The PDK used here is IHP SG13G2 with a modified .lib file: the timing, capacitance and power values were changed, while the .lef, .gds and wire RC files are unchanged. All results below are for the modified .lib, and differ from what the original PDK gives.

==> config.mk <==
export PLATFORM = ihp-sg13g2
export DESIGN_NAME = if_stage_pc_unit
export DESIGN_NICKNAME = d
export VERILOG_FILES = /design/src/rtl/if_stage_pc_unit_pkg.sv /design/src/rtl/if_stage_pc_unit_return_stack.sv /design/src/rtl/if_stage_pc_unit.sv
export SDC_FILE = /design/constraint.sdc
export NUM_CORES = 1
export LEC_CHECK = 0
export ABC_AREA = 1
export BUFFER_PORTS_ARGS = -buffer_cell sg13g2_buf_2
export CORE_UTILIZATION = 35
export DETAILED_ROUTE_END_ITERATION = 10
export HOLD_SLACK_MARGIN = 0.15
export LIB_FILES = /design/modified/sg13g2_stdcell_typ_1p20V_25C.lib
export SLEW_MARGIN = 10
export SYNTH_ARGS = -nofsm -noshare
export SYNTH_HDL_FRONTEND = slang
export SYNTH_SLANG_ARGS = --single-unit
==> constraint.sdc <==
create_clock -name clk -period 1.8 [get_ports clk]
set_input_delay 0.18 -clock clk [delete_from_list [all_inputs] [get_ports clk]]
set_output_delay 0.18 -clock clk [all_outputs]
set_load 0.03 [all_outputs]
==> src/rtl/if_stage_pc_unit_pkg.sv <==
// Shared definitions for the instruction-fetch PC unit: default widths,
// the NOP encoding and the next-PC source selection.
package if_stage_pc_unit_pkg;

    localparam int DEF_PC_LEN          = 12;
    localparam int DEF_INSTRUCTION_LEN = 19;
    localparam int DEF_OFFSET_LEN      = 8;
    localparam int DEF_STACK_DEPTH     = 8;

    // A NOP is the all-zero instruction word.
    localparam logic [DEF_INSTRUCTION_LEN-1:0] NOP_INSTRUCTION = '0;

    typedef enum logic [1:0] {
        PC_PLUS1  = 2'd0,
        PC_OFFSET = 2'd1,
        PC_CONST  = 2'd2,
        PC_STACK  = 2'd3
    } pc_sel_e;

    // Selects are meant to be one-hot; if several are high the stack wins,
    // then the constant, then the offset. Nothing high means sequential.
    function automatic pc_sel_e pc_sel_encode(
        input logic sel_plus1,
        input logic sel_offset,
        input logic sel_const,
        input logic sel_stack
    );
        pc_sel_e sel;
        sel = PC_PLUS1;
        if (sel_stack) begin
            sel = PC_STACK;
        end else if (sel_const) begin
            sel = PC_CONST;
        end else if (sel_offset) begin
            sel = PC_OFFSET;
        end else if (sel_plus1) begin
            sel = PC_PLUS1;
        end
        return sel;
    endfunction

endpackage

==> src/rtl/if_stage_pc_unit_return_stack.sv <==
// Hardware return-address stack. sp counts valid entries (0..STACK_DEPTH);
// the top entry is read combinationally so a return can use it in the same
// cycle it is popped. Illegal operations are ignored and latch sticky flags.
module if_stage_pc_unit_return_stack
    import if_stage_pc_unit_pkg::*;
#(
    parameter int PC_LEN      = DEF_PC_LEN,
    parameter int STACK_DEPTH = DEF_STACK_DEPTH
) (
    input  logic              clk,
    input  logic              rst,
    input  logic              push,
    input  logic              pop,
    input  logic [PC_LEN-1:0] push_data,
    output logic [PC_LEN-1:0] top_data,
    output logic              overflow,
    output logic              underflow,
    output logic              conflict
);

    localparam int SP_W  = $clog2(STACK_DEPTH + 1);
    localparam int IDX_W = $clog2(STACK_DEPTH);

    logic [PC_LEN-1:0] mem [STACK_DEPTH];
    logic [SP_W-1:0]   sp;
    logic              full;
    logic              empty;
    logic              do_push;
    logic              do_pop;

    // Decode which operation really happens and present the top entry.
    always_comb begin
        full     = (sp == SP_W'(STACK_DEPTH));
        empty    = (sp == '0);
        do_push  = push && !pop && !full;
        do_pop   = pop && !push && !empty;
        top_data = '0;
        if (!empty) begin
            top_data = mem[IDX_W'(sp - SP_W'(1))];
        end
    end

    // Storage write; contents need no reset since sp bounds every read.
    always_ff @(posedge clk) begin
        if (!rst && do_push) begin
            mem[sp[IDX_W-1:0]] <= push_data;
        end
    end

    // Stack pointer and sticky error flags.
    always_ff @(posedge clk) begin
        if (rst) begin
            sp        <= '0;
            overflow  <= 1'b0;
            underflow <= 1'b0;
            conflict  <= 1'b0;
        end else begin
            if (do_push) begin
                sp <= sp + SP_W'(1);
            end else if (do_pop) begin
                sp <= sp - SP_W'(1);
            end
            if (push && !pop && full) begin
                overflow <= 1'b1;
            end
            if (pop && !push && empty) begin
                underflow <= 1'b1;
            end
            if (push && pop) begin
                conflict <= 1'b1;
            end
        end
    end

endmodule

==> src/rtl/if_stage_pc_unit.sv <==
// Instruction-fetch stage: owns the PC, picks the next PC from redirects
// resolved in EX, and registers the fetched word into the IF/ID outputs.
// A redirect flushes the wrong-path fetch and beats a stall.
module if_stage_pc_unit
    import if_stage_pc_unit_pkg::*;
#(
    parameter int PC_LEN          = DEF_PC_LEN,
    parameter int INSTRUCTION_LEN = DEF_INSTRUCTION_LEN,
    parameter int OFFSET_LEN      = DEF_OFFSET_LEN,
    parameter int STACK_DEPTH     = DEF_STACK_DEPTH
) (
    input  logic                       clk,
    input  logic                       rst,
    input  logic                       stall,
    input  logic                       sel_PC_src_plus1,
    input  logic                       sel_PC_src_offset,
    input  logic                       sel_PC_src_const,
    input  logic                       sel_PC_src_stack,
    input  logic [PC_LEN-1:0]          ex_pc,
    input  logic [OFFSET_LEN-1:0]      branch_offset,
    input  logic [PC_LEN-1:0]          jump_const,
    input  logic                       push_stack,
    input  logic                       pop_stack,
    output logic [PC_LEN-1:0]          imem_addr,
    input  logic [INSTRUCTION_LEN-1:0] imem_rdata,
    output logic [INSTRUCTION_LEN-1:0] PR1_instruction,
    output logic [PC_LEN-1:0]          PR1_pc_plus1,
    output logic                       PR1_valid,
    output logic                       stack_overflow,
    output logic                       stack_underflow,
    output logic                       stack_conflict
);

    logic [PC_LEN-1:0] pc;
    logic [PC_LEN-1:0] pc_plus1;
    logic [PC_LEN-1:0] ex_pc_plus1;
    logic [PC_LEN-1:0] offset_target;
    logic [PC_LEN-1:0] stack_top;
    logic [PC_LEN-1:0] target;
    logic              redirect;
    pc_sel_e           sel;

    assign imem_addr = pc;

    if_stage_pc_unit_return_stack #(
        .PC_LEN      (PC_LEN),
        .STACK_DEPTH (STACK_DEPTH)
    ) u_return_stack (
        .clk       (clk),
        .rst       (rst),
        .push      (push_stack),
        .pop       (pop_stack),
        .push_data (ex_pc_plus1),
        .top_data  (stack_top),
        .overflow  (stack_overflow),
        .underflow (stack_underflow),
        .conflict  (stack_conflict)
    );

    // Next-PC selection; all sums wrap modulo 2^PC_LEN.
    always_comb begin
        pc_plus1      = pc + PC_LEN'(1);
        ex_pc_plus1   = ex_pc + PC_LEN'(1);
        offset_target = ex_pc + {{(PC_LEN-OFFSET_LEN){branch_offset[OFFSET_LEN-1]}}, branch_offset};
        sel           = pc_sel_encode(sel_PC_src_plus1, sel_PC_src_offset,
                                      sel_PC_src_const, sel_PC_src_stack);
        redirect      = (sel != PC_PLUS1);
        target        = pc_plus1;
        case (sel)
            PC_OFFSET: target = offset_target;
            PC_CONST:  target = jump_const;
            PC_STACK:  target = stack_top;
            default:   target = pc_plus1;
        endcase
    end

    // PC register and IF/ID pipeline register with flush and stall.
    always_ff @(posedge clk) begin
        if (rst) begin
            pc              <= '0;
            PR1_instruction <= '0;
            PR1_pc_plus1    <= '0;
            PR1_valid       <= 1'b0;
        end else if (redirect) begin
            pc              <= target;
            PR1_instruction <= INSTRUCTION_LEN'(NOP_INSTRUCTION);
            PR1_valid       <= 1'b0;
        end else if (!stall) begin
            pc              <= pc_plus1;
            PR1_instruction <= imem_rdata;
            PR1_pc_plus1    <= pc_plus1;
            PR1_valid       <= 1'b1;
        end
    end

endmodule
==> ihp-sg13g2_excerpts/config.mk <==
# Some lines of ihp-sg13g2/config.mk
# The design's config.mk overrides what is set with ?=.
export DONT_USE_CELLS += \
sg13g2_lgcp_1 \
sg13g2_sighold \
sg13g2_slgcp_1 \
sg13g2_dfrbp_2
export IO_PLACER_V ?= Metal2
export IO_PLACER_H ?= Metal3
export MIN_ROUTING_LAYER    ?= Metal2
export MAX_ROUTING_LAYER    ?= Metal5
==> ihp-sg13g2_excerpts/tech.lef <==
# Some lines of ihp-sg13g2/lef/sg13g2_tech.lef
LAYER Metal2
  TYPE ROUTING ;
  DIRECTION VERTICAL ;
  PITCH 0.48 ;
  WIDTH 0.20 ;
END Metal2
LAYER Metal3
  TYPE ROUTING ;
  DIRECTION HORIZONTAL ;
  PITCH 0.42 ;
  WIDTH 0.20 ;
END Metal3
LAYER Metal4
  TYPE ROUTING ;
  DIRECTION VERTICAL ;
  PITCH 0.48 ;
  WIDTH 0.20 ;
END Metal4
LAYER Metal5
  TYPE ROUTING ;
  DIRECTION HORIZONTAL ;
  PITCH 0.42 ;
  WIDTH 0.20 ;
END Metal5
# Some lines of ihp-sg13g2/lef/sg13g2_stdcell.lef
SITE CoreSite
  CLASS CORE ;
  SIZE 0.48 BY 3.78 ;
END CoreSite
==> ihp-sg13g2_excerpts/setRC.tcl <==
# Some lines of ihp-sg13g2/setRC.tcl
# Resistance in kohm and capacitance in pF, per um of wire. Final timing uses extracted values instead.
set_layer_rc -layer Metal2 -resistance 2.53519E-03 -capacitance 1.69121E-04
set_layer_rc -layer Metal3 -resistance 1.54329E-03 -capacitance 1.82832E-04
set_layer_rc -layer Metal4 -resistance 6.31424E-04 -capacitance 1.66454E-04
set_layer_rc -layer Metal5 -resistance 6.84051E-04 -capacitance 8.57431E-05
set_wire_rc -signal -resistance 2.07259E-03 -capacitance 1.73072E-04
set_wire_rc -clock -resistance 2.48603E-03 -capacitance 1.44812E-04
==> ihp-sg13g2_excerpts/modified/cells.lib <==
/* Modified .lib (not the original IHP SG13G2 values) */
/* Excerpt of the modified library that the flow read. It holds, for a selection of cell families,
   the type with the most total area after synthesis of run 1. Some cells of the worst setup path
   after synthesis of run 1 are included. Delay tables are given for some arcs of that path, cut to
   the rows and columns near its slews and loads. Where several tables fit an arc's edges, the
   slowest sets its delay; tables that set no delay on this path are left out. The other tables are
   samples, cut to their first index points. Everything else is left out. */
/* /design/modified/sg13g2_stdcell_typ_1p20V_25C.lib (modified) */
library (sg13g2_stdcell_typ_1p20V_25C) {
  delay_model : table_lookup;
  capacitive_load_unit (1,pf);
  leakage_power_unit : "1pW";
  time_unit : "1ns";
  voltage_unit : "1V";
  input_threshold_pct_fall : 50;
  input_threshold_pct_rise : 50;
  nom_voltage : 1.2;
  output_threshold_pct_fall : 50;
  output_threshold_pct_rise : 50;
  slew_lower_threshold_pct_fall : 20;
  slew_lower_threshold_pct_rise : 20;
  slew_upper_threshold_pct_fall : 80;
  slew_upper_threshold_pct_rise : 80;
  power_lut_template (POWER_7x7ds1) {
    variable_1 : input_transition_time;
    variable_2 : total_output_net_capacitance;
  }
  lu_table_template (TIMING_DELAY_7x7ds1) {
    variable_1 : input_net_transition;
    variable_2 : total_output_net_capacitance;
  }
  power_lut_template (passive_POWER_7x1ds1) {
    variable_1 : input_transition_time;
  }
  cell (sg13g2_a21oi_1) {
    area : 9.072;
    cell_leakage_power : 194.611;
    pin (Y) {
      direction : "output";
      function : "!((A1*A2)+B1)";
      max_capacitance : 0.3;
      timing () {
        related_pin : "B1";
        timing_sense : negative_unate;
        timing_type : combinational;
        when : "(A1 * !A2)";
        cell_rise (TIMING_DELAY_7x7ds1) {
          index_1 ("0.0186, 0.0966");
          index_2 ("0.001, 0.0234");
          values ( \
            "0.0438093, 0.176103", \
            "0.0707595, 0.210988" \
          );
        }
      }
      internal_power () {
        related_pin : "B1";
        rise_power (POWER_7x7ds1) {
          index_1 ("0.0186, 0.0966, 0.174");
          index_2 ("0.001, 0.0234");
          values ( \
            "0.00185202, 0.00222153", \
            "0.00180293, 0.00201601", \
            "0.0019301, 0.00195279" \
          );
        }
      }
    }
    pin (A1) {
      direction : "input";
      capacitance : 0.00283308;
      rise_capacitance : 0.00280676;
      fall_capacitance : 0.0028594;
    }
    pin (A2) {
      direction : "input";
      capacitance : 0.00286652;
      rise_capacitance : 0.00291007;
      fall_capacitance : 0.00282297;
    }
    pin (B1) {
      direction : "input";
      capacitance : 0.00270559;
      rise_capacitance : 0.00277187;
      fall_capacitance : 0.00263932;
    }
  }
  cell (sg13g2_and3_1) {
    area : 12.7008;
    cell_leakage_power : 199.46;
    pin (X) {
      direction : "output";
      function : "(A*B*C)";
      max_capacitance : 0.3;
      timing () {
        related_pin : "A";
        timing_sense : positive_unate;
        timing_type : combinational;
        cell_rise (TIMING_DELAY_7x7ds1) {
          index_1 ("0.0186, 0.0966");
          index_2 ("0.001, 0.0234");
          values ( \
            "0.101587, 0.187024", \
            "0.137521, 0.223534" \
          );
        }
      }
    }
    pin (A) {
      direction : "input";
      capacitance : 0.00309358;
      rise_capacitance : 0.00308489;
      fall_capacitance : 0.00310225;
    }
    pin (B) {
      direction : "input";
      capacitance : 0.00306758;
      rise_capacitance : 0.00311897;
      fall_capacitance : 0.00301619;
    }
    pin (C) {
      direction : "input";
      capacitance : 0.00307743;
      rise_capacitance : 0.00314346;
      fall_capacitance : 0.00301139;
    }
  }
  cell (sg13g2_buf_1) {
    area : 7.2576;
    cell_leakage_power : 290.134;
    pin (X) {
      direction : "output";
      function : "A";
      max_capacitance : 0.3;
      timing () {
        related_pin : "A";
        timing_sense : positive_unate;
        timing_type : combinational;
        cell_rise (TIMING_DELAY_7x7ds1) {
          index_1 ("0.0186, 0.0966, 0.174");
          index_2 ("0.001, 0.0234");
          values ( \
            "0.0492039, 0.114162", \
            "0.0821446, 0.147736", \
            "0.10275, 0.169071" \
          );
        }
      }
    }
    pin (A) {
      direction : "input";
      capacitance : 0.00296504;
      rise_capacitance : 0.00300348;
      fall_capacitance : 0.00292661;
    }
  }
  cell (sg13g2_dfrbpq_1) {
    area : 48.9888;
    cell_leakage_power : 1204.82;
    pin (Q) {
      direction : "output";
      function : "IQ";
      max_capacitance : 0.3;
      timing () {
        related_pin : "CLK";
        timing_sense : non_unate;
        timing_type : rising_edge;
        cell_rise (TIMING_DELAY_7x7ds1) {
          index_1 ("0.0186, 0.0966");
          index_2 ("0.039, 0.0648, 0.108");
          values ( \
            "0.365523, 0.464704, 0.629672", \
            "0.418325, 0.517011, 0.682088" \
          );
        }
      }
    }
    pin (CLK) {
      direction : "input";
      capacitance : 0.00351749;
      rise_capacitance : 0.00377107;
      fall_capacitance : 0.00322165;
      internal_power () {
        rise_power (passive_POWER_7x1ds1) {
          index_1 ("0.0186, 0.0966, 0.174");
          values ( \
            "0.00729089, 0.00703593, 0.00705335" \
          );
        }
      }
    }
    pin (D) {
      direction : "input";
      capacitance : 0.00180292;
      rise_capacitance : 0.0017901;
      fall_capacitance : 0.00181574;
    }
    pin (RESET_B) {
      direction : "input";
      capacitance : 0.00646006;
      rise_capacitance : 0.00647267;
      fall_capacitance : 0.00644954;
    }
    ff (IQ,IQN) {
      clear : "RESET_B'";
      clocked_on : "CLK";
      next_state : "D";
    }
  }
  cell (sg13g2_inv_1) {
    area : 5.4432;
    cell_leakage_power : 162.548;
    pin (Y) {
      direction : "output";
      function : "!(A)";
      max_capacitance : 0.3;
      timing () {
        related_pin : "A";
        timing_sense : negative_unate;
        timing_type : combinational;
        cell_fall (TIMING_DELAY_7x7ds1) {
          index_1 ("0.0186, 0.0966");
          index_2 ("0.001, 0.0234");
          values ( \
            "0.0200826, 0.0728697", \
            "0.040081, 0.119028" \
          );
        }
      }
    }
    pin (A) {
      direction : "input";
      capacitance : 0.00266673;
      rise_capacitance : 0.00271486;
      fall_capacitance : 0.00261861;
    }
  }
  cell (sg13g2_mux2_1) {
    area : 18.144;
    cell_leakage_power : 564.116;
    pin (X) {
      direction : "output";
      function : "(!S*A0)+(S*A1)";
      max_capacitance : 0.3;
      timing () {
        related_pin : "A0";
        timing_sense : positive_unate;
        timing_type : combinational;
        cell_rise (TIMING_DELAY_7x7ds1) {
          index_1 ("0.0186, 0.0966, 0.174");
          index_2 ("0.001, 0.0234, 0.039");
          values ( \
            "0.0590995, 0.111927, 0.145133", \
            "0.0856657, 0.138743, 0.172021", \
            "0.103744, 0.157489, 0.190874" \
          );
        }
      }
    }
    pin (A0) {
      direction : "input";
      capacitance : 0.00369813;
      rise_capacitance : 0.0037546;
      fall_capacitance : 0.00364165;
    }
    pin (A1) {
      direction : "input";
      capacitance : 0.00383653;
      rise_capacitance : 0.00389278;
      fall_capacitance : 0.00378029;
    }
    pin (S) {
      direction : "input";
      capacitance : 0.00671691;
      rise_capacitance : 0.00677846;
      fall_capacitance : 0.00665536;
    }
  }
  cell (sg13g2_nand2_1) {
    area : 7.2576;
    cell_leakage_power : 168.178;
    pin (Y) {
      direction : "output";
      function : "!(A*B)";
      max_capacitance : 0.3;
    }
    pin (A) {
      direction : "input";
      capacitance : 0.0031168;
      rise_capacitance : 0.00316185;
      fall_capacitance : 0.00307176;
    }
    pin (B) {
      direction : "input";
      capacitance : 0.00321637;
      rise_capacitance : 0.00334371;
      fall_capacitance : 0.00308902;
    }
  }
  cell (sg13g2_nand2_2) {
    area : 10.8864;
    pin (Y) {
      direction : "output";
      function : "!(A*B)";
      max_capacitance : 0.6;
      timing () {
        related_pin : "A";
        timing_sense : negative_unate;
        timing_type : combinational;
        cell_fall (TIMING_DELAY_7x7ds1) {
          index_1 ("0.0186, 0.0966, 0.174, 0.3294");
          index_2 ("0.001, 0.0468");
          values ( \
            "0.0369195, 0.170888", \
            "0.0647234, 0.225947", \
            "0.080411, 0.273771", \
            "0.101526, 0.349015" \
          );
        }
      }
    }
    pin (A) {
      direction : "input";
      capacitance : 0.00603895;
      rise_capacitance : 0.00613896;
      fall_capacitance : 0.00593895;
    }
    pin (B) {
      direction : "input";
      capacitance : 0.00617018;
      rise_capacitance : 0.00642849;
      fall_capacitance : 0.00591187;
    }
  }
  cell (sg13g2_nor2_1) {
    area : 7.2576;
    cell_leakage_power : 211.455;
    pin (Y) {
      direction : "output";
      function : "!(A+B)";
      max_capacitance : 0.3;
      internal_power () {
        related_pin : "B";
        rise_power (POWER_7x7ds1) {
          index_1 ("0.0186, 0.0966");
          index_2 ("0.001, 0.0234");
          values ( \
            "0.00191086, 0.00226826", \
            "0.0018395, 0.00205158" \
          );
        }
      }
    }
    pin (A) {
      direction : "input";
      capacitance : 0.00322312;
      rise_capacitance : 0.00319291;
      fall_capacitance : 0.00325333;
    }
    pin (B) {
      direction : "input";
      capacitance : 0.0030942;
      rise_capacitance : 0.00317234;
      fall_capacitance : 0.00301606;
    }
  }
  cell (sg13g2_nor2b_1) {
    area : 9.072;
    pin (Y) {
      direction : "output";
      function : "!(A+!B_N)";
      max_capacitance : 0.3;
      timing () {
        related_pin : "A";
        timing_sense : negative_unate;
        timing_type : combinational;
        cell_rise (TIMING_DELAY_7x7ds1) {
          index_1 ("0.0186, 0.0966");
          index_2 ("0.001, 0.0234");
          values ( \
            "0.035322, 0.168088", \
            "0.0582541, 0.20336" \
          );
        }
        cell_fall (TIMING_DELAY_7x7ds1) {
          index_1 ("0.0186, 0.0966");
          index_2 ("0.001, 0.0234");
          values ( \
            "0.0218649, 0.0737125", \
            "0.0430792, 0.119788" \
          );
        }
      }
    }
    pin (A) {
      direction : "input";
      capacitance : 0.00309889;
      rise_capacitance : 0.00317722;
      fall_capacitance : 0.00302055;
    }
    pin (B_N) {
      direction : "input";
      capacitance : 0.00240189;
      rise_capacitance : 0.0024339;
      fall_capacitance : 0.00236988;
    }
  }
  cell (sg13g2_o21ai_1) {
    area : 9.072;
    cell_leakage_power : 208.956;
    pin (Y) {
      direction : "output";
      function : "!((A1+A2)*B1)";
      max_capacitance : 0.3;
      timing () {
        related_pin : "A1";
        timing_sense : negative_unate;
        timing_type : combinational;
        cell_rise (TIMING_DELAY_7x7ds1) {
          index_1 ("0.0186, 0.0966, 0.174");
          index_2 ("0.001, 0.0234");
          values ( \
            "0.0741941, 0.248226", \
            "0.105837, 0.284196", \
            "0.126411, 0.314979" \
          );
        }
      }
    }
    pin (A1) {
      direction : "input";
      capacitance : 0.00343898;
      rise_capacitance : 0.00353346;
      fall_capacitance : 0.0033445;
    }
    pin (A2) {
      direction : "input";
      capacitance : 0.00340741;
      rise_capacitance : 0.00359809;
      fall_capacitance : 0.00321673;
    }
    pin (B1) {
      direction : "input";
      capacitance : 0.00327382;
      rise_capacitance : 0.00336561;
      fall_capacitance : 0.00318203;
    }
  }
  cell (sg13g2_or3_1) {
    area : 12.7008;
    cell_leakage_power : 269.45;
    pin (X) {
      direction : "output";
      function : "(A+B+C)";
      max_capacitance : 0.3;
      timing () {
        related_pin : "A";
        timing_sense : positive_unate;
        timing_type : combinational;
        cell_rise (TIMING_DELAY_7x7ds1) {
          index_1 ("0.0186, 0.0966");
          index_2 ("0.001, 0.0234");
          values ( \
            "0.0568096, 0.116333", \
            "0.092789, 0.15266" \
          );
        }
      }
    }
    pin (A) {
      direction : "input";
      capacitance : 0.00329467;
      rise_capacitance : 0.00330811;
      fall_capacitance : 0.00328125;
    }
    pin (B) {
      direction : "input";
      capacitance : 0.00321009;
      rise_capacitance : 0.00325676;
      fall_capacitance : 0.00316342;
    }
    pin (C) {
      direction : "input";
      capacitance : 0.00305191;
      rise_capacitance : 0.00317423;
      fall_capacitance : 0.00292961;
    }
  }
  cell (sg13g2_tiehi) {
    area : 7.2576;
    cell_leakage_power : 74.9053;
    pin (L_HI) {
      direction : "output";
      function : "1";
    }
  }
  cell (sg13g2_xnor2_1) {
    area : 14.5152;
    cell_leakage_power : 356.424;
    pin (Y) {
      direction : "output";
      function : "!(A^B)";
      max_capacitance : 0.3;
      timing () {
        related_pin : "B";
        timing_sense : positive_unate;
        timing_type : combinational;
        when : "A";
        cell_rise (TIMING_DELAY_7x7ds1) {
          index_1 ("0.0186, 0.0966");
          index_2 ("0.001, 0.0234");
          values ( \
            "0.0510539, 0.101172", \
            "0.0752483, 0.126497" \
          );
        }
      }
    }
    pin (A) {
      direction : "input";
      capacitance : 0.00550935;
      rise_capacitance : 0.00554188;
      fall_capacitance : 0.00547683;
    }
    pin (B) {
      direction : "input";
      capacitance : 0.00498654;
      rise_capacitance : 0.00500742;
      fall_capacitance : 0.00496567;
    }
  }
}
The following results are with the modified .lib, not the original.
-- The excerpt's cells in the synthesized netlist of run 1
- instances and area (cell type ; count ; area (um2)):
    dfrbpq_1 ; 147 ; 7201.4
    nor2_1 ; 146 ; 1059.6
    a21oi_1 ; 113 ; 1025.1
    mux2_1 ; 28 ; 508.0
    nand2_1 ; 57 ; 413.7
    xnor2_1 ; 26 ; 377.4
    inv_1 ; 57 ; 310.3
    nor2b_1 ; 21 ; 190.5
    buf_1 ; 25 ; 181.4
    nand2_2 ; 11 ; 119.8
    o21ai_1 ; 8 ; 72.6
    and3_1 ; 4 ; 50.8
    or3_1 ; 1 ; 12.7
    tiehi ; 1 ; 7.3
    types not in the excerpt (19) ; 172 ; 2016.1
    all cells ; 817 ; 13546.7

-- Cell delays on the worst setup path before layout of run 1
Ideal clock, no wire load.
- path type: register to register
- clock arrival at the launching flip-flop: 0.0000 ns
- arc by arc (cell type ; arc ; transitions ; input transition (ns) ; fanout ; load (pF) ; cell delay (ns) ; arrival at the output (ns)):
    dfrbpq_1 ; CLK to Q ; rise to rise ; 0.0000 ; 5 ; 0.0479 ; 0.3872 ; 0.3872
    nand2_2 ; A to Y ; rise to fall ; 0.2777 ; 3 ; 0.0137 ; 0.1582 ; 0.5453
    nor3_2 ; C to Y ; fall to rise ; 0.1231 ; 2 ; 0.0112 ; 0.1229 ; 0.6682
    nand2_2 ; A to Y ; rise to fall ; 0.1190 ; 3 ; 0.0137 ; 0.1166 ; 0.7848
    nor3_2 ; C to Y ; fall to rise ; 0.1064 ; 2 ; 0.0112 ; 0.1191 ; 0.9039
    nand2_2 ; A to Y ; rise to fall ; 0.1168 ; 2 ; 0.0108 ; 0.1049 ; 1.0088
    nor2_2 ; B to Y ; fall to rise ; 0.0952 ; 2 ; 0.0112 ; 0.0881 ; 1.0969
    nand2_2 ; A to Y ; rise to fall ; 0.0752 ; 2 ; 0.0080 ; 0.0806 ; 1.1775
    nor2_1 ; B to Y ; fall to rise ; 0.0849 ; 1 ; 0.0050 ; 0.0805 ; 1.2579
    xnor2_1 ; B to Y ; rise to rise ; 0.0715 ; 2 ; 0.0063 ; 0.0796 ; 1.3376
    nor2_1 ; B to Y ; rise to fall ; 0.0772 ; 1 ; 0.0030 ; 0.0442 ; 1.3818
    nor2b_1 ; A to Y ; fall to rise ; 0.0315 ; 1 ; 0.0027 ; 0.0494 ; 1.4312
    inv_1 ; A to Y ; rise to fall ; 0.0440 ; 1 ; 0.0026 ; 0.0311 ; 1.4623
    a21oi_1 ; B1 to Y ; fall to rise ; 0.0201 ; 1 ; 0.0032 ; 0.0572 ; 1.5195
    nor2b_1 ; A to Y ; rise to fall ; 0.0545 ; 1 ; 0.0018 ; 0.0340 ; 1.5534
- arrival time: 1.5534 ns
- required time: 1.6370 ns
- path slack: 0.0836 ns

The following results are with the modified .lib, not the original.
==> flow_metrics.py, run 1 <==
metrics = {
    "clock_network": {
        "cts_tree": "built",
        "cts_sinks": 147,
        "cts_root_buf": "buf_8",
        "clockBufferDepth": 3,
        "h-tree-depth": 5,
        "numCtsBuffers": 49,
        "clkLatencyLatePin_ps": 410,
        "clkSlewWorstSetupHoldPaths_ps": 30,
    },
    "global_route": {
        "antenna_found_initial": 0,
        "grt_max_degree": 17,
        "grt_pass1_vias": 6897,
        "overflow": 0,
        "gr-usage-all-layers_pct": 7.486,
        "grt_pass1_wl_um": 46750,
    },
    "final_layout": {
        "final_util_pct": 48.91,
        "finalNetCount": 1288,
        "area_delta_synth_final_pct": 36.63,
        "insertedDiodeCount": 0,
        "drive_gt1_share_pct": 20.66,
    },
    "synthesis": {
        "synth-seq-area-share_pct": 53.16,
        "synth_ff_type": "dfrbpq_1",
        "syn_inst": 817,
        "syn_area_mm2": 0.01355,
        "ys_ff_latch": 147,
        "synth.distinct_cells": 33,
        "ys_top_cells_by_area": "dfrbpq_1 53%, nor2_1 7.8%, a21oi_1 7.6%",
        "avgSynthCellArea_um2": 16.58,
        "netlist.area_leader.share_pct": 53.16,
        "yosys_warnings": 1,
        "synth_top_area_cell": "dfrbpq_1",
    },
    "critical_path": {
        "crit_path_start_kind": "flop",
        "critical_path.max_stage_delay_ps": 260,
        "cp_max_fo": 3,
        "worstSetupPathType": "reg -> reg",
        "path_delay_family": "simple AND/OR/NAND/NOR gates",
        "critPathRequiredTime_ps": 2040,
        "cp_num_buf_inv": 8,
        "critPathArrivalTime_ps": 2060,
        "crit_path_end_kind": "flop",
        "path_cells": "nand2_2 -> nor3_2 -> buf_1 -> buf_1 -> buf_1 -> buf_1 -> buf_1 -> buf_1 -> buf_1 -> buf_1 -> xnor2_1 -> nor2_1 -> nor4_2 -> nor2_1 -> a21oi_1 -> nor2_1",
        "cpMostUsedCell": "buf_1",
        "cpMaxStageDelayCell": "dfrbpq_2",
    },
    "die": {
        "start_util_pct": 35.80,
        "rows": 51,
        "dieArea_mm2": 0.05371,
        "die_w_um": 231.7,
        "die_h_um": 231.7,
        "fp.coreArea_mm2": 0.03785,
        "taps": 0,
        "io_pins": 107,
    },
    "run_status": {
        "status": "finished with violations",
        "violations": "max-fanout violations, negative setup slack",
    },
    "sta": {
        "fin_worst_skew_ps": 7.147,
        "setup_violations": 2,
        "final_hold_viol_count": 0,
        "slew_headroom_pct": 84.13,
        "fanout_violations": 1,
        "fmax_mhz": 550.3,
        "drv_slew": 0,
        "tightest_slew_ps": 398.0,
        "finalCritPeriodShare_pct": 101.0,
        "holdWs_ps": 181.6,
        "fin_setup_tns_ps": -17.41,
        "rsz0062_at_grt": "yes",
        "setup_ws_ps": -17.17,
        "finalCriticalPeriod_ps": 1817,
    },
    "drt": {
        "detail_route.vias_per_cell": 5.442,
        "wl_um": 30200,
        "ant_nets": 0,
        "wl_metal2_um": 15960,
        "wl_metal4_um": 635,
        "wl_per_cell_um": 24.37,
        "via_count": 6743,
        "dr_wl_metal3_um": 13600,
        "dr.pass1.iters": 5,
        "drc": 0,
        "first_iter_violations": 306,
    },
    "placed_design": {
        "port_buffers": 105,
        "pre_cts_ws_ps": 63.25,
        "dp_hpwl_um": 22710,
        "routabilityCongestion": 0.5592,
    },
    "pwr": {
        "ir_drop_v": 0.009177,
        "p_total_w": 0.008024,
        "internal_power_w": 0.005555,
        "pwr-share-comb_pct": 15.8,
        "power.share.clock_pct": 35.6,
        "p_leak_nw": 2006,
        "power.switching_w": 0.002467,
        "power_density_mw_per_mm2": 433.5,
        "switching_share_pct": 30.75,
        "power_frac_seq_pct": 48.7,
    },
    "job": {
        "maxCapViolCount": 0,
    },
    "hold_path": {
        "hp-class": "in -> reg",
    },
}
-- power by group through the flow --
stage / clock (W) / sequential, W / combinational, W
5_1_grt: 0.00305 / 0.00396 / 0.00142
3_3_place_gp: 0 / 0.00390 / 0.00116
2_1_floorplan: 0 / 0.00387 / 0.000795
6_report: 0.00285 / 0.00390 / 0.00127
4_1_cts: 0.00289 / 0.00391 / 0.00123
3_5_place_dp: 0 / 0.00393 / 0.00118
-- cell usage in the layout (no fill, tap or decap) --
master	n
a21oi_1	111
a21oi_2	4
a221oi_1	28
a22oi_1	39
and2_1	5
and3_1	4
buf_1	85
buf_16	16
buf_2	130
buf_4	2
buf_8	41
dfrbpq_1	143
dfrbpq_2	4
dlygate4sd3_1	44
inv_1	56
inv_2	6
inv_4	4
mux2_1	28
nand2_1	57
nand2_2	11
nand2b_1	3
nand3_1	6
nand3b_1	1
nor2_1	141
nor2_2	17
nor2b_1	21
nor2b_2	11
nor3_1	19
nor3_2	8
nor4_1	4
nor4_2	2
o21ai_1	8
or3_1	1
tiehi	147
xnor2_1	26
xor2_1	6
-- stage by stage --
step / cell area (um2) / std cells
after floorplan: 14610 / 963
after global placement: 15830 / 1103
final: 18510 / 1239
after detailed placement: 15830 / 1103
after CTS: 18170 / 1209
after global routing: 18510 / 1239
-- worst paths after layout --
path | end | slack (ps) | startpoint | cells past startpoint
setup / recovery | imem_addr[4] | -20 | imem_addr[0] | 16
hold / removal | imem_addr[7] | 180 | branch_offset[6] | 6
setup reg to reg | imem_addr[4] | -20 | imem_addr[0] | 16
hold reg to reg | u_return_stack.mem[7][1] | 370 | u_return_stack.mem[7][1] | 1
-- final cells by class --
type                       count  area [um2]
multi-input combinational    561        5606
clock buffer                  62        1622
fill                        2140       19340
tie                          147        1067
sequential                   147        7209
inverter                      66       391.9
timing repair buffer         256        2615
-- Yosys cell counts (3+ instances only) --
library cell / n
and3_1: 4
buf_2: 13
inv_1: 57
nor2_1: 146
nor4_1: 6
buf_1: 25
and2_1: 5
a221oi_1: 28
inv_4: 3
nor3_1: 19
nand2_1: 57
inv_2: 6
nor3_2: 8
nand3_1: 6
xnor2_1: 26
nand2b_1: 3
nor2_2: 12
mux2_1: 28
xor2_1: 6
o21ai_1: 8
nor2b_1: 21
nand2_2: 11
nor2b_2: 11
dfrbpq_1: 147
a22oi_1: 39
a21oi_1: 113
-- kinds of logic after synthesis --
group           share of synthesized area [%]
compound gates                          14.44
xor+xnor                                3.429
buf+inv                                 5.786
flops                                   53.16
mux                                     3.750
other cells                           0.05357
simple gates                            19.38
-- sequential cells by signal, indices dropped and copies added, names as in the netlist --
| signal | count |
|---|---|
| u_return_stack.conflict | 1 |
| u_return_stack.sp | 4 |
| PR1_pc_plus1 | 12 |
| PR1_valid | 1 |
| imem_addr | 12 |
| u_return_stack.overflow | 1 |
| u_return_stack.underflow | 1 |
| PR1_instruction | 19 |
| u_return_stack.mem | 96 |
-- layer usage --
layer | track usage [%] | part of all wire [%] | vias up
Metal5 | 0 | 0 | -
Metal4 | 0 | 2.1 | 0
Metal3 | 12.29 | 45 | 127
Metal2 | 18.27 | 53 | 3050
Metal1 | - | - | 3566
-- tightest hold or removal path, delay by kind of cell --
family | cells | cell delay, ps
xor gates and xnor gates | 1 | 50
AOI/OAI and AO/OA | 2 | 130
and+or+nand+nor | 1 | 50
buffers and inverters | 2 | 110
-- repair_timing --
action	CTS	global route
hold buffers	44	0
endpoints found under the setup margin	0	84
setup buffers	0	31
endpoints found under the hold margin	66	0
gates resized for setup	0	23
Power figures use the tool's default switching activity.
==> run 2, diff against run 1 <==
clock period = 1.5 ns   (was 1.8 ns; I/O delays follow)
The following results are with the modified .lib, not the original.
==> run 2 against run 1 <==
The run still ends with max-fanout violations, negative setup slack unresolved. Highest routed layer unchanged. Global-route usage grew 0.75 points. Critical path depth is the same. Total power grew 27%. First-iteration DRC count grew 43%. Final cell count grew 9.3%.
==> flow_metrics.py, run 2 (synthesized netlist as in run 1, its figures left out) <==
metrics = {
    "run_status": {
        "status": "finished with violations",
        "violations": "max-fanout violations, negative setup slack",
    },
    "final_layout": {
        "fillCellCount": 1949,
        "finalNetCount": 1403,
        "seq_area_mm2": 0.007214,
        "drive_gt1_share_pct": 34.05,
        "final_common_cell": "tiehi",
        "final_util_pct": 56.45,
        "multi_input_area_mm2": 0.006231,
        "area_delta_synth_final_pct": 57.68,
        "largest_reg_flops": 96,
        "insertedDiodeCount": 0,
        "layout_common_cells": "147 x tiehi, 140 x dfrbpq_1, 133 x buf_2",
    },
    "drt": {
        "first_iter_violations": 438,
        "drc": 0,
        "wl_per_cell_um": 25.03,
        "dr.pass1.iters": 4,
        "wl_um": 33890,
        "ant_nets": 0,
        "via_count": 7296,
        "detail_route.vias_per_cell": 5.388,
    },
    "global_route": {
        "grt_pass1_vias": 7581,
        "busiest_layer": "Metal2",
        "grt_pass1_wl_um": 51590,
        "use_metal2_pct": 20.61,
        "overflow": 0,
        "grt.metal4_usage_pct": 0.2594,
        "grt_max_degree": 17,
        "antenna_found_initial": 0,
        "gr-usage-all-layers_pct": 8.236,
        "use_metal3_pct": 12.92,
    },
    "sta": {
        "drv_slew": 0,
        "setup_ws_ps": -223.2,
        "fin_worst_skew_ps": 8.596,
        "slew_headroom_pct": 82.56,
        "setup_violations": 99,
        "fanout_violations": 1,
        "final_hold_viol_count": 0,
        "rsz0062_at_grt": "yes",
        "holdWs_ps": 184.6,
        "finalCritPeriodShare_pct": 114.9,
        "finalCriticalPeriod_ps": 1723,
        "fin_setup_tns_ps": -10290,
        "fmax_mhz": 580.3,
        "tightest_slew_ps": 437.3,
    },
    "placed_design": {
        "dp_hpwl_um": 23780,
        "pre_cts_ws_ps": -204.5,
        "port_buffers": 105,
        "routabilityCongestion": 0.5448,
    },
    "die": {
        "start_util_pct": 35.80,
        "die_w_um": 231.7,
        "dieArea_mm2": 0.05371,
        "rows": 51,
        "taps": 0,
        "io_pins": 107,
        "die_h_um": 231.7,
        "fp.coreArea_mm2": 0.03785,
    },
    "pwr": {
        "internal_power_w": 0.006938,
        "power.switching_w": 0.003248,
        "p_leak_nw": 1965,
        "power_density_mw_per_mm2": 476.9,
        "ir_drop_v": 0.01089,
        "power_frac_seq_pct": 46.8,
        "pwr-share-comb_pct": 19.7,
        "p_total_w": 0.01019,
        "power.share.clock_pct": 33.5,
        "switching_share_pct": 31.88,
    },
    "critical_path": {
        "worstSetupPathType": "reg -> reg",
        "cp_max_fo": 4,
        "critPathArrivalTime_ps": 1950,
        "critPathRequiredTime_ps": 1720,
        "startpoint": "u_return_stack.sp[1]",
        "crit_path_end_kind": "flop",
        "timing.rr.start": "u_return_stack.sp[1]",
        "crit_path_start_kind": "flop",
    },
    "clock_network": {
        "cts_root_buf": "buf_8",
        "h-tree-depth": 5,
        "cts_tree": "built",
        "clkSlewWorstSetupHoldPaths_ps": 30,
        "numCtsBuffers": 49,
        "cts_sinks": 147,
        "clockBufferDepth": 3,
        "clkLatencyLatePin_ps": 410,
    },
    "hold_path": {
        "min-delay-start": "ex_pc[6]",
        "hp-class": "in -> reg",
    },
    "job": {
        "maxCapViolCount": 0,
    },
}
## run 2: cell count changes in the layout (fill, tap and decap cells not counted), moves of 16 or more
cell           before  now
a21oi_1           111   55
a21oi_2             4   60
buf_1              85  124
buf_8              41   79
dlygate4sd3_1      44   60
nor2_1            141   72
nor2_2             17   86
## run 2: area by class of cell
class	count	share of cell area [%]
sequential	147	33.77
multi-input combinational	561	29.17
timing repair buffer	371	22.57
clock buffer	62	7.593
tie	147	4.994
inverter	66	1.911
## run 2: per-stage QoR
stage                     cell area, um2  cells
after global routing               21360   1354
final                              21360   1354
after floorplan                    14620    963
after detailed placement           16640   1167
after CTS                          20600   1347
after global placement             16640   1167
## run 2: power groups by stage
stage               clock (W)  sequential [W]  combinational [W]
CTS                   0.00346         0.00474            0.00179
finish                0.00341         0.00477            0.00201
detailed placement          0         0.00473            0.00150
global route          0.00365         0.00484            0.00221
global placement            0         0.00471            0.00146
floorplan                   0         0.00465           0.000954
## run 2: layer usage
metal   share of wire [%]  routed length, um
Metal5                  0                  0
Metal2                 54              18270
Metal3                 42              14350
Metal4                3.7               1265
## run 2: worst max-delay path, cell delays in order, from the launching register on
cell      delay (ps)
dfrbpq_2         260
nor2_2           120
inv_2             60
nor2_2            70
buf_2            100
buf_1             80
buf_1             80
buf_1             90
buf_1             90
buf_1             80
buf_1             80
buf_1             80
buf_2             80
a21oi_2           60
nor2_1            80
nor2_1            40
nor3_1            80
## run 2: path summary, 6_finish.rpt
kind	end	cells past startpoint	slack [ps]
worst min register to register	u_return_stack.mem[3][0]	2	370
worst max-delay path	u_return_stack.sp[3]	16	-220
worst max register to register	u_return_stack.sp[3]	16	-220
worst min-delay path	imem_addr[7]	6	180
## run 2: repair_timing
action / 4_1_cts / 5_1_grt
gates cloned: 0 / 0
setup endpoints to repair: 102 / 120
pin swaps: 22 / 32
endpoints found under the hold margin: 73 / 0
hold buffers: 60 / 0
gates resized for setup: 149 / 112
setup buffers: 104 / 25
==> run 3, diff against run 2 <==
RECOVER_POWER = 50   (was unset)
The following results are with the modified .lib, not the original.
==> run 3 against run 2 <==
The flow still finishes with violations (max-fanout violations, negative setup slack). Sequential share of layout area grew 0.12 points. Non-clock buffer count is the same. Final cell count is the same. Clock-buffer cell count is the same. Total power is essentially flat. Via count is essentially flat. Largest power group unchanged. Critical path depth is the same. Wire length shrank 0.13%. Highest routed layer unchanged.
==> flow_metrics.py, run 3 (synthesized netlist as in run 1, its figures left out) <==
metrics = {
    "global_route": {
        "grt_pass1_vias": 7581,
        "grt_pass1_wl_um": 51590,
        "antenna_found_initial": 0,
        "overflow": 0,
        "gr-usage-all-layers_pct": 8.236,
        "grt_max_degree": 17,
    },
    "critical_path": {
        "critical_path.max_stage_delay_ps": 260,
        "startpoint": "u_return_stack.sp[1]",
        "worstSetupPathType": "reg -> reg",
        "path_cells": "nor2_2 -> inv_2 -> nor2_2 -> buf_2 -> buf_1 -> buf_1 -> buf_1 -> buf_1 -> buf_1 -> buf_1 -> buf_1 -> buf_2 -> a21oi_2 -> nor2_1 -> nor2_1 -> nor3_1",
        "timing.rr.start": "u_return_stack.sp[1]",
        "reg2reg_slack_ps": -230,
        "cpMostUsedCell": "buf_1",
        "cp_num_buf_inv": 10,
        "path_delay_family": "buffers and inverters",
        "cpMaxStageDelayCell": "dfrbpq_2",
        "crit_path_end_kind": "flop",
        "cp.depth": 16,
        "r2r_end": "u_return_stack.sp[3]",
        "critPathArrivalTime_ps": 1950,
        "critPathRequiredTime_ps": 1730,
        "reg2reg_depth": 16,
        "cp_max_fo": 4,
        "crit_path_start_kind": "flop",
    },
    "die": {
        "taps": 0,
        "dieArea_mm2": 0.05371,
        "die_h_um": 231.7,
        "io_pins": 107,
        "rows": 51,
        "start_util_pct": 35.80,
        "die_w_um": 231.7,
        "fp.coreArea_mm2": 0.03785,
    },
    "final_layout": {
        "largest_reg_flops": 96,
        "insertedDiodeCount": 0,
        "drive_gt1_share_pct": 31.02,
        "layout_common_cells": "165 x buf_1, 147 x tiehi, 140 x dfrbpq_1",
        "area_delta_synth_final_pct": 57.13,
        "fin_area_mm2": 0.02129,
        "finalNetCount": 1403,
        "final_common_cell": "buf_1",
    },
    "drt": {
        "via_count": 7293,
        "drc": 0,
        "wl_um": 33850,
        "wl_per_cell_um": 25.00,
        "first_iter_violations": 421,
        "detail_route.vias_per_cell": 5.386,
        "dr.pass1.iters": 5,
        "ant_nets": 0,
    },
    "hold_path": {
        "min_path_cells": 6,
        "min-delay-start": "ex_pc[6]",
        "worstHoldEndpoint": "imem_addr[7]",
        "hp-class": "in -> reg",
    },
    "pwr": {
        "p_total_w": 0.01020,
        "power_density_mw_per_mm2": 478.9,
        "p_leak_nw": 1957,
        "ir_drop_v": 0.01095,
    },
    "sta": {
        "tightest_slew_ps": 436.8,
        "fanout_violations": 1,
        "fin_setup_tns_ps": -10350,
        "finalCriticalPeriod_ps": 1729,
        "final_hold_viol_count": 0,
        "rsz0062_at_grt": "yes",
        "slew_headroom_pct": 82.58,
        "setup_violations": 99,
        "fin_worst_skew_ps": 8.584,
        "drv_slew": 0,
        "setup_ws_ps": -229.1,
        "finalCritPeriodShare_pct": 115.3,
        "fmax_mhz": 578.3,
    },
    "clock_network": {
        "clkLatencyLatePin_ps": 410,
        "numCtsBuffers": 49,
        "cts_root_buf": "buf_8",
        "clockBufferDepth": 3,
        "clkSlewWorstSetupHoldPaths_ps": 30,
        "cts_tree": "built",
        "h-tree-depth": 5,
        "cts_sinks": 147,
    },
    "run_status": {
        "status": "finished with violations",
        "violations": "max-fanout violations, negative setup slack",
    },
    "placed_design": {
        "dpl_cell_area_mm2": 0.01664,
        "dp_hpwl_um": 23780,
        "routabilityCongestion": 0.5448,
        "port_buffers": 105,
    },
    "job": {
        "maxCapViolCount": 0,
    },
}
-- run 3: final cells by class --
type / instances / area (um2)
tie: 147 / 1067
timing repair buffer: 371 / 4746
inverter: 66 / 408.2
multi-input combinational: 561 / 6231
fill: 1972 / 16560
sequential: 147 / 7214
clock buffer: 62 / 1622
-- run 3: repair_timing --
item | in CTS | in global routing
endpoints found under the hold margin | 73 | 0
setup buffers | 104 | 25
resized for setup | 149 | 112
hold buffers | 60 | 0
endpoints found under the setup margin | 102 | 120
pin swaps | 22 | 32
-- run 3: routing by layer --
layer	vias up	share of wire, %	track usage, %	routed length [um]
Metal1	3815	-	-	-
Metal2	3337	55	20.61	18600
Metal3	141	42	12.92	14310
Metal4	0	2.8	0.2594	944
Metal5	-	0	0	0
-- run 3: worst max-delay path by stage --
stage | endpoint
final | u_return_stack.sp[3]
after CTS | imem_addr[11]
after global routing | u_return_stack.sp[3]
after floorplan | imem_addr[11]
after detailed placement | u_return_stack.mem[4][4]
after global placement | u_return_stack.mem[4][4]
-- run 3: through the flow --
stage               hold WS, ps  setup slack [ps]  utilization, %  std cells
finish                    181.3            -229.1           56.25       1354
detailed placement        357.8            -204.5           43.97       1167
floorplan                 286.3            -98.07               -        963
CTS                       163.1            -160.1           54.43       1347
global placement          356.5            -181.3           43.97       1167
global route              185.9            -343.0           56.25       1354
-- run 3: worst min-delay path, stage by stage --
cell      delay [ps]
buf_2             80
a21oi_1           70
a22oi_1           70
xnor2_1           50
nand2_1           60
a221oi_1          60
-- run 3: power by group --
| part | total [W] | internal [W] | switching, W |
|---|---|---|---|
| clock network | 0.00342 | 0.00174 | 0.00168 |
| registers | 0.00477 | 0.00435 | 0.000417 |
| logic | 0.00201 | 0.000845 | 0.00117 |
| total | 0.0102 | 0.00693 | 0.00326 |
